File: config.mk
export PLATFORM = ihp-sg13g2
export DESIGN_NAME = conv_bias_relu_stream
export DESIGN_NICKNAME = d
export VERILOG_FILES = /design/src/rtl/cnn_pkg.sv /design/src/rtl/fp_add_sub.sv /design/src/rtl/relu_fp32.sv /design/src/rtl/conv_bias_relu_stream.sv
export SDC_FILE = /design/constraint.sdc
export NUM_CORES = 2
export LEC_CHECK = 0
export BUFFER_PORTS_ARGS = -buffer_cell sg13g2_buf_2
export CAP_MARGIN = 30
export CORE_UTILIZATION = 62
export CTS_CLUSTER_DIAMETER = 40
export DETAILED_ROUTE_END_ITERATION = 6
export MAX_ROUTING_LAYER = Metal4
export PLACE_DENSITY_LB_ADDON = 0.08
export SYNTH_ARGS = -nofsm -noshare
export SYNTH_HDL_FRONTEND = slang
export SYNTH_SLANG_ARGS = --single-unit
File: constraint.sdc
create_clock -name clk -period 3.77 [get_ports clk]
set_clock_uncertainty 0.05 [all_clocks]
set_input_delay 0 -clock clk [delete_from_list [all_inputs] [get_ports clk]]
set_output_delay 0 -clock clk [all_outputs]
set_load 0.005 [all_outputs]
File: src/rtl/cnn_pkg.sv
// Constants, types and helpers shared by the CNN streaming datapath blocks.
package cnn_pkg;

  localparam int DATA_WIDTH      = 32;
  localparam int IMAGE_SIZE      = 16*16;
  localparam int CHANNEL_NUM_OUT = 64;
  localparam int FP32_SIGN_BIT   = 31;
  localparam int L_ADD           = 3;

  localparam logic [31:0] FP32_ZERO = 32'h0000_0000;
  localparam logic [31:0] FP32_QNAN = 32'h7FC0_0000;

  typedef struct packed {
    logic        sign;
    logic [7:0]  exp;
    logic [22:0] frac;
  } fp32_t;

  // Leading-zero count of a 27-bit mantissa+GRS word; 27 when the word is zero.
  function automatic logic [4:0] lzc27(input logic [26:0] x);
    logic [4:0] n;
    n = 5'd27;
    for (int unsigned i = 0; i < 27; i++) begin
      if (x[i]) n = 5'(26 - i);
    end
    return n;
  endfunction

endpackage

File: src/rtl/fp_add_sub.sv
// Three-stage FP32 adder/subtractor, round-to-nearest-even, subnormals supported.
module fp_add_sub import cnn_pkg::*; (
  input  logic        clk,
  input  logic        reset,
  input  logic        valid_in,
  input  logic        sub,
  input  logic [31:0] a,
  input  logic [31:0] b,
  output logic [31:0] result,
  output logic        valid_out
);

  fp32_t       fa, fb;
  logic [7:0]  ea, eb;
  logic [23:0] ma, mb;
  logic        a_nan, b_nan, a_inf, b_inf, a_big;

  always_comb begin
    fa      = a;
    fb      = b;
    fb.sign = b[31] ^ sub;
    ea      = (fa.exp == '0) ? 8'd1 : fa.exp;
    eb      = (fb.exp == '0) ? 8'd1 : fb.exp;
    ma      = {fa.exp != '0, fa.frac};
    mb      = {fb.exp != '0, fb.frac};
    a_nan   = (fa.exp == '1) && (fa.frac != '0);
    b_nan   = (fb.exp == '1) && (fb.frac != '0);
    a_inf   = (fa.exp == '1) && (fa.frac == '0);
    b_inf   = (fb.exp == '1) && (fb.frac == '0);
    a_big   = (a[30:0] >= b[30:0]);
  end

  logic        s1_valid, s1_sign, s1_eff_sub, s1_special;
  logic [7:0]  s1_exp, s1_diff;
  logic [23:0] s1_big_m, s1_small_m;
  logic [31:0] s1_spec_val;

  always_ff @(posedge clk) begin
    if (!reset) begin
      s1_valid    <= 1'b0;
      s1_sign     <= 1'b0;
      s1_eff_sub  <= 1'b0;
      s1_special  <= 1'b0;
      s1_exp      <= '0;
      s1_diff     <= '0;
      s1_big_m    <= '0;
      s1_small_m  <= '0;
      s1_spec_val <= '0;
    end else begin
      s1_valid   <= valid_in;
      s1_eff_sub <= fa.sign ^ fb.sign;
      if (a_big) begin
        s1_sign    <= fa.sign;
        s1_exp     <= ea;
        s1_big_m   <= ma;
        s1_small_m <= mb;
        s1_diff    <= ea - eb;
      end else begin
        s1_sign    <= fb.sign;
        s1_exp     <= eb;
        s1_big_m   <= mb;
        s1_small_m <= ma;
        s1_diff    <= eb - ea;
      end
      s1_special <= a_nan | b_nan | a_inf | b_inf;
      if (a_nan || b_nan || (a_inf && b_inf && (fa.sign != fb.sign)))
        s1_spec_val <= FP32_QNAN;
      else if (a_inf)
        s1_spec_val <= a;
      else
        s1_spec_val <= fb;
    end
  end

  logic [26:0] big_ext, small_ext, shifted, lost_mask, aligned;

  // Alignment keeps guard/round bits and folds everything shifted out into sticky.
  always_comb begin
    big_ext   = {s1_big_m, 3'b000};
    small_ext = {s1_small_m, 3'b000};
    shifted   = '0;
    lost_mask = '0;
    if (s1_diff >= 8'd27) begin
      aligned = {26'd0, |s1_small_m};
    end else begin
      shifted   = small_ext >> s1_diff;
      lost_mask = (27'd1 << s1_diff) - 27'd1;
      aligned   = {shifted[26:1], shifted[0] | (|(small_ext & lost_mask))};
    end
  end

  logic        s2_valid, s2_sign, s2_eff_sub, s2_special;
  logic [7:0]  s2_exp;
  logic [27:0] s2_sum;
  logic [31:0] s2_spec_val;

  always_ff @(posedge clk) begin
    if (!reset) begin
      s2_valid    <= 1'b0;
      s2_sign     <= 1'b0;
      s2_eff_sub  <= 1'b0;
      s2_special  <= 1'b0;
      s2_exp      <= '0;
      s2_sum      <= '0;
      s2_spec_val <= '0;
    end else begin
      s2_valid    <= s1_valid;
      s2_sign     <= s1_sign;
      s2_eff_sub  <= s1_eff_sub;
      s2_special  <= s1_special;
      s2_exp      <= s1_exp;
      s2_spec_val <= s1_spec_val;
      s2_sum      <= s1_eff_sub ? ({1'b0, big_ext} - {1'b0, aligned})
                                : ({1'b0, big_ext} + {1'b0, aligned});
    end
  end

  logic [4:0]  lz;
  logic [7:0]  sh;
  logic [26:0] m27;
  logic [9:0]  e_norm;
  logic        round_up;
  logic [30:0] packed_mag;
  logic [31:0] res;

  // Left shift is clamped so the exponent never drops below the subnormal floor;
  // the rounding increment is added across exponent+fraction so carries propagate.
  always_comb begin
    lz = lzc27(s2_sum[26:0]);
    sh = '0;
    if (s2_sum[27]) begin
      m27    = {s2_sum[27:2], s2_sum[1] | s2_sum[0]};
      e_norm = {2'b00, s2_exp} + 10'd1;
    end else begin
      if ({3'b000, lz} < (s2_exp - 8'd1)) sh = {3'b000, lz};
      else                                sh = s2_exp - 8'd1;
      m27    = s2_sum[26:0] << sh;
      e_norm = m27[26] ? {2'b00, 8'(s2_exp - sh)} : 10'd0;
    end
    round_up   = m27[2] & (m27[1] | m27[0] | m27[3]);
    packed_mag = {e_norm[7:0], m27[25:3]} + {30'd0, round_up};
    if (s2_special)
      res = s2_spec_val;
    else if (s2_sum == '0)
      res = {s2_sign & ~s2_eff_sub, 31'd0};
    else if ((e_norm >= 10'd255) || (packed_mag[30:23] == 8'hFF))
      res = {s2_sign, 8'hFF, 23'd0};
    else
      res = {s2_sign, packed_mag};
  end

  always_ff @(posedge clk) begin
    if (!reset) begin
      result    <= '0;
      valid_out <= 1'b0;
    end else begin
      result    <= res;
      valid_out <= s2_valid;
    end
  end

endmodule

File: src/rtl/relu_fp32.sv
// Registered FP32 ReLU: any word with the sign bit set (incl. -0.0, -NaN) becomes +0.
module relu_fp32 import cnn_pkg::FP32_ZERO, cnn_pkg::FP32_SIGN_BIT; #(
  parameter int DATA_WIDTH = 32,
  parameter int RELU_EN    = 1
) (
  input  logic                  clk,
  input  logic                  reset,
  input  logic                  valid_in,
  input  logic [DATA_WIDTH-1:0] pxl_in,
  output logic [DATA_WIDTH-1:0] pxl_out,
  output logic                  valid_out
);

  always_ff @(posedge clk) begin
    if (!reset) begin
      pxl_out   <= '0;
      valid_out <= 1'b0;
    end else begin
      valid_out <= valid_in;
      if (!valid_in || ((RELU_EN != 0) && pxl_in[FP32_SIGN_BIT]))
        pxl_out <= DATA_WIDTH'(FP32_ZERO);
      else
        pxl_out <= pxl_in;
    end
  end

endmodule

File: src/rtl/conv_bias_relu_stream.sv
// Adds a per-output-channel FP32 bias to the accumulated pixel stream, applies
// optional ReLU and tags channel/frame boundaries.
module conv_bias_relu_stream #(
  parameter int DATA_WIDTH      = cnn_pkg::DATA_WIDTH,
  parameter int IMAGE_SIZE      = cnn_pkg::IMAGE_SIZE,
  parameter int CHANNEL_NUM_OUT = cnn_pkg::CHANNEL_NUM_OUT,
  parameter int RELU_EN         = 1,
  parameter int POINTER_WIDTH   = $clog2(IMAGE_SIZE) + 1,
  parameter int CH_WIDTH        = $clog2(CHANNEL_NUM_OUT) + 1
) (
  input  logic                  clk,
  input  logic                  reset,
  input  logic                  valid_in,
  input  logic [DATA_WIDTH-1:0] pxl_in,
  input  logic                  bias_wr_en,
  input  logic [CH_WIDTH-1:0]   bias_addr,
  input  logic [DATA_WIDTH-1:0] bias_data,
  output logic [DATA_WIDTH-1:0] pxl_out,
  output logic                  valid_out,
  output logic                  last_pxl,
  output logic                  last_frame
);

  localparam int IDX_W = (CHANNEL_NUM_OUT > 1) ? $clog2(CHANNEL_NUM_OUT) : 1;
  localparam logic [POINTER_WIDTH-1:0] PIX_LAST = POINTER_WIDTH'(IMAGE_SIZE - 1);
  localparam logic [CH_WIDTH-1:0]      CH_LAST  = CH_WIDTH'(CHANNEL_NUM_OUT - 1);
  localparam logic [CH_WIDTH-1:0]      CH_COUNT = CH_WIDTH'(CHANNEL_NUM_OUT);

  logic [DATA_WIDTH-1:0]    bias_rf [CHANNEL_NUM_OUT];
  logic [DATA_WIDTH-1:0]    bias_cur, bias_sel, op_bias;
  logic [POINTER_WIDTH-1:0] in_pix, out_pix;
  logic [CH_WIDTH-1:0]      in_ch, out_ch;
  logic                     bias_hit, bias_wr_ok;

  logic                     s0_valid;
  logic [DATA_WIDTH-1:0]    s0_pxl, s0_bias;
  logic                     add_valid;
  logic [DATA_WIDTH-1:0]    add_result;

  // A write landing on the channel being opened this cycle is forwarded directly.
  always_comb begin
    bias_wr_ok = bias_wr_en && (bias_addr < CH_COUNT);
    bias_hit   = bias_wr_en && (bias_addr == in_ch);
    bias_sel   = bias_hit ? bias_data : bias_rf[in_ch[IDX_W-1:0]];
    op_bias    = (in_pix == '0) ? bias_sel : bias_cur;
  end

  always_ff @(posedge clk) begin
    if (!reset) begin
      for (int unsigned i = 0; i < CHANNEL_NUM_OUT; i++) bias_rf[i] <= '0;
    end else if (bias_wr_ok) begin
      bias_rf[bias_addr[IDX_W-1:0]] <= bias_data;
    end
  end

  always_ff @(posedge clk) begin
    if (!reset) begin
      in_pix   <= '0;
      in_ch    <= '0;
      bias_cur <= '0;
      s0_valid <= 1'b0;
      s0_pxl   <= '0;
      s0_bias  <= '0;
    end else begin
      s0_valid <= valid_in;
      if (valid_in) begin
        s0_pxl  <= pxl_in;
        s0_bias <= op_bias;
        if (in_pix == '0) bias_cur <= bias_sel;
        if (in_pix == PIX_LAST) begin
          in_pix <= '0;
          in_ch  <= (in_ch == CH_LAST) ? '0 : in_ch + 1'b1;
        end else begin
          in_pix <= in_pix + 1'b1;
        end
      end
    end
  end

  fp_add_sub u_add (
    .clk       (clk),
    .reset     (reset),
    .valid_in  (s0_valid),
    .sub       (1'b0),
    .a         (s0_pxl),
    .b         (s0_bias),
    .result    (add_result),
    .valid_out (add_valid)
  );

  relu_fp32 #(
    .DATA_WIDTH (DATA_WIDTH),
    .RELU_EN    (RELU_EN)
  ) u_relu (
    .clk       (clk),
    .reset     (reset),
    .valid_in  (add_valid),
    .pxl_in    (add_result),
    .pxl_out   (pxl_out),
    .valid_out (valid_out)
  );

  // Output-side counters track the adder's valid so tags stay aligned with the data.
  always_ff @(posedge clk) begin
    if (!reset) begin
      out_pix    <= '0;
      out_ch     <= '0;
      last_pxl   <= 1'b0;
      last_frame <= 1'b0;
    end else begin
      last_pxl   <= add_valid && (out_pix == PIX_LAST);
      last_frame <= add_valid && (out_pix == PIX_LAST) && (out_ch == CH_LAST);
      if (add_valid) begin
        if (out_pix == PIX_LAST) begin
          out_pix <= '0;
          out_ch  <= (out_ch == CH_LAST) ? '0 : out_ch + 1'b1;
        end else begin
          out_pix <= out_pix + 1'b1;
        end
      end
    end
  end

endmodule

======== After elaboration in Yosys (flattened, before gate mapping) ========
Memory sizes are Yosys's and may differ from the RTL's. A register that Yosys moved wholly into a read port is not among the register bits.
Cells that the tools add are included.
word-level totals
  latch bits .............................. 0
  register bits after elaboration ......... 337
  ROM bits ................................ 0
  memories ................................ 1
  bits in writable memories ............... 2048
  output and inout port bits .............. 35
  logic and storage cells ................. 168
  bits of input ports ..................... 75
operators by class
  shift-type cells ........................ 3
  $mul .................................... 0
  bitwise logic cells ..................... 13
  muxes and demuxes ....................... 61
  $add $sub $neg .......................... 13
  div/mod/pow operators ................... 0
  equality and inequality tests ........... 9
  magnitude comparators ................... 5
  reduce and logical (&&, ||, !) cells .... 33
memories
  name     depth  bits a word  rd ports  clocked after Yosys merged registers in  wr ports  RTL line                     RTL
  bias_rf  64     32           1         1                                        64        conv_bias_relu_stream.sv:29  logic [DATA_WIDTH-1:0] bias_rf [CHANNEL_NUM_OUT];
operator list
  kind                                                number
  two-way mux 32 bit                                  6
  two-way mux 5 bit                                   16
  two-way mux 31 bit                                  2
  two-way mux 8 bit                                   7
  two-way mux 24 bit                                  2
  logical NOT 23 bit                                  2
  nonzero test 23 bit                                 2
  two-way mux 4 bit                                   8
  OR reduction 32 bit                                 1
  adder 31 x 1 -> 31 bit                              1
  greater-or-equal comparator 31 bit                  1
  adder 27 x 27 -> 28 bit                             1
  logical NOT 28 bit                                  1
  two-way mux 28 bit                                  1
  subtractor 27 x 27 -> 28 bit                        1
  bitwise AND 27 bit                                  1
  two-way mux 27 bit                                  1
  OR reduction 27 bit                                 1
  << shifter 1 x 8 -> 27 bit, first input constant    1
  << shifter 27 x 8 -> 27 bit                         1
  >> shifter 27 x 8 -> 27 bit                         1
  subtractor 27 x 1 -> 27 bit, second input constant  1
  two-way mux 26 bit                                  1
  == test 8 bit, second input constant                3
  other kinds (32)                                    74

======== Logic depth before layout (Yosys ltp) ========
  word-level depth ........................ 41
  depth in mapped cells ................... 33
  gate-level depth less buffers ........... 20

======== Modules after synthesis ========
From an unflattened synthesis, not the netlist that was laid out.
unflattened totals
  cell total of the unflattened synthesis .. 13139
  area, all modules ....................... 227876.1 um^2
by module, submodules not included
  module                 seq. area each (um^2)  instances  cells each  area an instance (um^2)
  conv_bias_relu_stream  105472.9               1          10594       193099.6
  fp_add_sub             10042.7                1          2442        32535.7
  relu_fp32              1616.6                 1          103         2240.8

======== Worst setup path before layout ========
Ideal clock, no wire load.
  path kind ............................... register to register
  start point ............................. reg u_add.s2_sum[21]
  end point ............................... reg u_add.result[28]
  setup slack ............................. 0.340 ns
  arrival ................................. 3.251 ns
  cell stages (with the launch flop) ...... 31
  path buffers ............................ 10
  data required time ...................... 3.592 ns
  clock period less this slack ............ 3.430 ns
  library setup time ...................... 0.128 ns
  cells stage by stage .................... dfrbpq_1 -> buf_8 -> nor4_2 -> and2_1 -> and2_2 -> buf_8 -> and2_2 -> buf_8 -> nand2_2 -> o21ai_1 -> nand2_2 -> nand4_1 -> buf_8 -> a221oi_1 -> buf_4 -> a221oi_1 -> buf_8 -> o21ai_1 -> buf_2 -> and2_1 -> mux4_1 -> o21ai_1 -> and4_1 -> buf_4 -> and4_1 -> buf_8 -> nand4_1 -> buf_4 -> nor4_2 -> xor2_1 -> a21oi_1
on the way
  longest elaborated chain between the ends .. 20
  elaborated cells between the ends (all ways) .. 25
  classes of those cells .................. add/sub: 2; order compare: 2; eq/ne: 1; shift: 1; mux: 14; bitwise: 3; reduce/logical: 2
ends and longest elaborated chain
  item                            RTL line           RTL
  start: declaration              fp_add_sub.sv:94   logic [27:0] s2_sum;
  start signal: assignment        fp_add_sub.sv:113  s2_sum <= s1_eff_sub ? ({1'b0, big_ext} - {1'b0, aligned})
  two-way mux 5 bit (6 in a row)  cnn_pkg.sv:24      if (x[i]) n = 5'(26 - i);
  < comparator 5 x 8 -> 1 bit     fp_add_sub.sv:135  if ({3'b000, lz} < (s2_exp - 8'd1)) sh = {3'b000, lz};
  two-way mux 8 bit               fp_add_sub.sv:135
  two-way mux 8 bit               fp_add_sub.sv:131  if (s2_sum[27]) begin
  << shifter 27 x 8 -> 27 bit     fp_add_sub.sv:137  m27 = s2_sum[26:0] << sh;
  two-way mux 26 bit              fp_add_sub.sv:131
  OR 1 bit (2 in a row)           fp_add_sub.sv:140  round_up = m27[2] & (m27[1] | m27[0] | m27[3]);
  bitwise AND 1 bit               fp_add_sub.sv:140
  adder 31 x 1 -> 31 bit          fp_add_sub.sv:141  packed_mag = {e_norm[7:0], m27[25:3]} + {30'd0, round_up};
  == test 8 bit                   fp_add_sub.sv:146  else if ((e_norm >= 10'd255) || (packed_mag[30:23] == 8'hFF))
  logical OR 1 bit                fp_add_sub.sv:146
  two-way mux 31 bit              fp_add_sub.sv:146
  two-way mux 32 bit *            fp_add_sub.sv:144  else if (s2_sum == '0)
  two-way mux 32 bit *            fp_add_sub.sv:142  if (s2_special)
  end signal: assignment          fp_add_sub.sv:157  result <= res;
  end: declaration                fp_add_sub.sv:9    output logic [31:0] result,
Mark *: on every way between the ends. The rest lies on a longest branch, timed or not. The select of a mux whose other input is x is not followed.
A chain may end at the register's enable or synchronous reset.

======== Worst setup path after layout ========
  start point ............................. reg u_add.s2_sum[2]
  end point ............................... reg u_add.result[19]
on the way
  longest elaborated chain between the ends .. 39
  elaborated cells between the ends (all ways) .. 44
  classes of those cells .................. add/sub: 2; order compare: 2; eq/ne: 1; shift: 1; mux: 33; bitwise: 3; reduce/logical: 2
ends and longest elaborated chain
  item                             RTL line
  two-way mux 2 bit                cnn_pkg.sv:24
  two-way mux 4 bit (8 in a row)   cnn_pkg.sv:24
  two-way mux 5 bit (16 in a row)  cnn_pkg.sv:24
  < comparator 5 x 8 -> 1 bit      fp_add_sub.sv:135
  two-way mux 8 bit                fp_add_sub.sv:135
  two-way mux 8 bit                fp_add_sub.sv:131
  << shifter 27 x 8 -> 27 bit      fp_add_sub.sv:137
  two-way mux 26 bit               fp_add_sub.sv:131
  OR 1 bit (2 in a row)            fp_add_sub.sv:140
  bitwise AND 1 bit                fp_add_sub.sv:140
  adder 31 x 1 -> 31 bit           fp_add_sub.sv:141
  == test 8 bit                    fp_add_sub.sv:146
  logical OR 1 bit                 fp_add_sub.sv:146
  two-way mux 31 bit               fp_add_sub.sv:146
  two-way mux 32 bit *             fp_add_sub.sv:144
  two-way mux 32 bit *             fp_add_sub.sv:142
Marked as above.

==> run_results.csv <==
group,metric,value,unit
run_status,violations,"fanout limit, setup timing",
grt,grt_usage,24.2,%
synthesis,syn_avg_cell_area,17.6,um^2
synthesis,ys_ff_latch,2391,
grt,grt_pass1_vias,106000,
synthesis,seq_area_frac_synth,52.0,%
sta,finalHoldViolCount,0,
routing,final_antenna_net_count,0,
cts,htreeDepth,7,
setup_path,critPathBufInv,7,
grt,antenna_found_initial,6,
floorplan,die_h,638,um
synthesis,synth_area,225000,um^2
finish,synthToLayoutAreaGrowth,26.0,%
setup_path,crit_type,"reg2reg",
setup_path,crit_required,4.08,ns
grt,overflow,0,
synthesis,netlist_instances,12800,
sta,period_needed,4.00,ns
sta,timing.final.crit_share,106,%
finish,drive_above_1_share,7.89,%
sta,fin_setup_tns,-4.04,ns
run_status,outcome,"finished, violations left",
placement,place_hpwl,433000,um
grt,grt_pass1_wl,845000,um
sta,slew_viol_final,0,
sta,tightest_slew,1.18,ns
floorplan,tap_cells,0,
synthesis,post-synth-top-area-cell,"dfrbpq_1",
finish,num-nets-final,16700,
floorplan,start_util,62.3,%
floorplan,ios,110,
sta,slew_headroom,53.1,%
floorplan,rows,159,
routing,drc,0,
run,drv_cap,0,
routing,routedWlPerCell,33.9,um
floorplan,die_w,638,um
placement,numPortBuffers,109,
setup_path,slowest_stage,"nand4_1",
sta,setup_viol,31,
hold_path,hp-class,"in2reg",
cts,cts_root_buffer,"buf_16",
sta,fmax,250,MHz
cts,clock_sinks,2391,
setup_path,rr_endpoint,"u_add.result[19]$_SDFF_PN0_",
setup_path,crit_arrival,4.31,ns
sta,fanout_violations,2,
grt,grt_start_max_net_pins,17,
synthesis,synth_top_area_share,52.0,%
cts,cts.path.max_buffers,4,
routing,drt_iter0_drc,8736,
synthesis,yosysWarningCount,1,
setup_path,max_stage_delay,0.25,ns
power_and_ir_drop,power.density,276,nW/um^2
synthesis,yosys-top-cells-area,"dfrbpq_1 (52%), mux4_1 (12%), nand2_1 (10%), o21ai_1 (9.2%), buf_1 (4.7%)",
power_and_ir_drop,peakVddDrop,19400,uV
setup_path,critPathTopFamily,"compound AO/OA/AOI/OAI gates",
hold_path,whs_endpoint,"bias_rf[46][5]$_SDFFCE_PN0P_",
hold_path,holdPathStages,4,
setup_path,reg2reg_from,"u_add.s2_sum[2]$_SDFF_PN0_",
cts,tritoncts,"done",
synthesis,synth_cell_type_count,41,
placement,gp_congestion,0.701,
hold_path,min_from,"bias_data[5]",
routing,num_vias,108000,
setup_path,start_kind,"flop",
synthesis,dominantRegCellSynth,"dfrbpq_1",
placement,dp_cells,15800,
power_and_ir_drop,p_leak,7.03,uW
sta,setup_slack,-0.229,ns
setup_path,critPathMostFrequentCell,"o21ai_1",
setup_path,worst_setup_path_end_kind,"flop",
routing,vias_per_cell,6.39,
cts,clk_latency,0.50,ns
setup_path,cp_max_fo,6,
floorplan,core-area,362000,um^2
sta,rsz0062_at_grt,"true",
setup_path,reg2regPathDepth,27,
cts,clk_pin_slew,0.02,ns
finish,layout.cells.non_filler,17000,
floorplan,dieArea,407000,um^2
setup_path,r2r_slack,-0.23,ns
routing,drt_first_pass_iters,5,
cts,cts_buffers,602,
routing,wl,575000,um
==> timing repair <==
action	CTS	global route
hold endpoints to repair	1029	0
pin swaps	32	65
setup buffers	31	58
hold buffers	124	0
setup endpoints to repair	33	36
gates resized for setup	11	46
==> power by group <==
group / internal, uW / switching [uW] / total (uW)
Combinational: 2300 / 3280 / 5570
Clock: 27200 / 10700 / 37900
Sequential: 34700 / 125 / 34900
==> final cells by class <==
cell class / instances / area [um^2]
antenna: 5 / 27.2
clock buffer: 728 / 31800
clock inverter: 216 / 1560
timing repair buffer: 2443 / 20600
sequential: 2391 / 117000
tie: 2392 / 17400
multi-input combinational: 8617 / 94500
inverter: 162 / 884
fill: 13800 / 78200
==> synth_stat cells (3+ instances only) <==
cell      instances
o21ai_1        2287
nor4_1           45
a21oi_2           8
nand2_1        3205
mux4_1          681
or4_1             5
and2_2            3
nor4_2           10
and2_1          154
a21o_1           45
a221oi_1         76
nand2b_1        132
buf_16            6
buf_1          1449
nor2_1          368
buf_4            52
nand2_2           6
nand3_1         768
nor2_2            3
buf_2            72
xor2_1           34
buf_8            35
nand3b_1         20
a21oi_1         303
and3_1           25
and4_1           15
nor2b_1          50
mux2_1           98
nand4_1          41
nor3_2            7
or3_1            11
or2_1            33
a22oi_1          40
xnor2_1          79
nor3_1           64
dfrbpq_1       2391
inv_1           161
==> placed cells by master (no fill, tap or decap), drive strengths merged <==
cell,netlist,routed
nand2,3211,3211
buf,1614,3047
tiehi,1,2391
dfrbpq,2391,2391
o21ai,2287,2287
nand3,768,768
mux4,681,681
inv,162,378
nor2,371,371
a21oi,311,311
and2,157,157
nand2b,133,133
dlygate4sd3,0,124
mux2,98,98
xnor2,79,79
a221oi,76,76
nor3,71,71
nor4,55,55
nor2b,50,50
a21o,45,45
nand4,41,41
a22oi,40,40
xor2,34,34
or2,33,33
and3,25,25
nand3b,20,20
and4,15,15
or3,11,11
antennanp,0,5
or4,5,5
tielo,1,1
==> per-stage QoR <==
| step | total power (uW) | area [um^2] | worst slack, ns | hold WS, ns | util, % |
|---|---|---|---|---|---|
| finish | 78300 | 284000 | -0.229 | 0.145 | 78.4 |
| global route | 79700 | 284000 | -0.511 | 0.0233 | 78.4 |
| CTS | 77800 | 283000 | -0.0219 | 0.00884 | 78.2 |
| detailed placement | 40200 | 248000 | -0.193 | 0.133 | 68.4 |
| global placement | 40100 | 248000 | -0.124 | 0.130 | 68.4 |
| floorplan | 38800 | 243000 | 0.340 | 0.0558 | - |
==> cell families after synthesis <==
family / count (synthesis) / synth area share (%)
compound gates: 2759 / 11.4
xor+xnor: 113 / 0.728
buf+inv: 1776 / 6.17
flops: 2391 / 52.0
mux: 779 / 12.3
other cells: 2 / 0.00644
simple gates: 4966 / 17.4
==> worst reg2reg max path: stages (launching register included) <==
cell and delay, ns:
dfrbpq_2 0.19, or2_1 0.11, a21oi_2 0.08, o21ai_1 0.13, a21oi_1 0.10, o21ai_1 0.12
a21o_1 0.16, a21oi_2 0.07, o21ai_1 0.16, a221oi_1 0.16, a221oi_1 0.23, buf_2 0.16
buf_8 0.09, o21ai_1 0.10, a221oi_1 0.20, buf_2 0.14, a21o_1 0.14, a221oi_1 0.12
nor3_1 0.20, buf_1 0.14, nand4_1 0.25, buf_4 0.16, buf_16 0.08, buf_1 0.09
nor4_2 0.16, xnor2_1 0.13, nand2_1 0.07, o21ai_1 0.08
==> state kept, by name, summed over array words and instances (netlist names), 9 cells and up, named ones only <==
signal and flops:
u_add.s1_small_m 24, in_pix 9, u_add.s1_big_m 24, bias_rf 2048
out_pix 9, s0_bias 32, u_add.s2_spec_val 32, s0_pxl 32
u_add.s1_spec_val 32, u_add.result 32, u_add.s2_sum 28, u_relu.pxl_out 32
==> worst max path at each step <==
stage,to,from,depth (start not counted)
after floorplan,u_add.result[28]$_SDFF_PN0_,u_add.s2_sum[21]$_SDFF_PN0_,30
after global placement,u_add.result[20]$_SDFF_PN0_,u_add.s2_sum[1]$_SDFF_PN0_,25
after detailed placement,u_add.result[21]$_SDFF_PN0_,u_add.s2_sum[2]$_SDFF_PN0_,25
after CTS,u_add.result[20]$_SDFF_PN0_,u_add.s2_sum[2]$_SDFF_PN0_,26
after global routing,u_add.result[24]$_SDFF_PN0_,u_add.s2_sum[1]$_SDFF_PN0_,26
final,u_add.result[19]$_SDFF_PN0_,u_add.s2_sum[2]$_SDFF_PN0_,27
==> per-layer routing <==
metal,up-vias,wire [um],GRT usage [%],share of wire [%]
Metal1,52000,-,-,-
Metal2,51600,280000,42.3,49
Metal3,4701,259000,28.8,45
Metal4,0,36100,0.525,6.3
Metal5,-,0,-,0
Power figures use the tool's default switching activity.
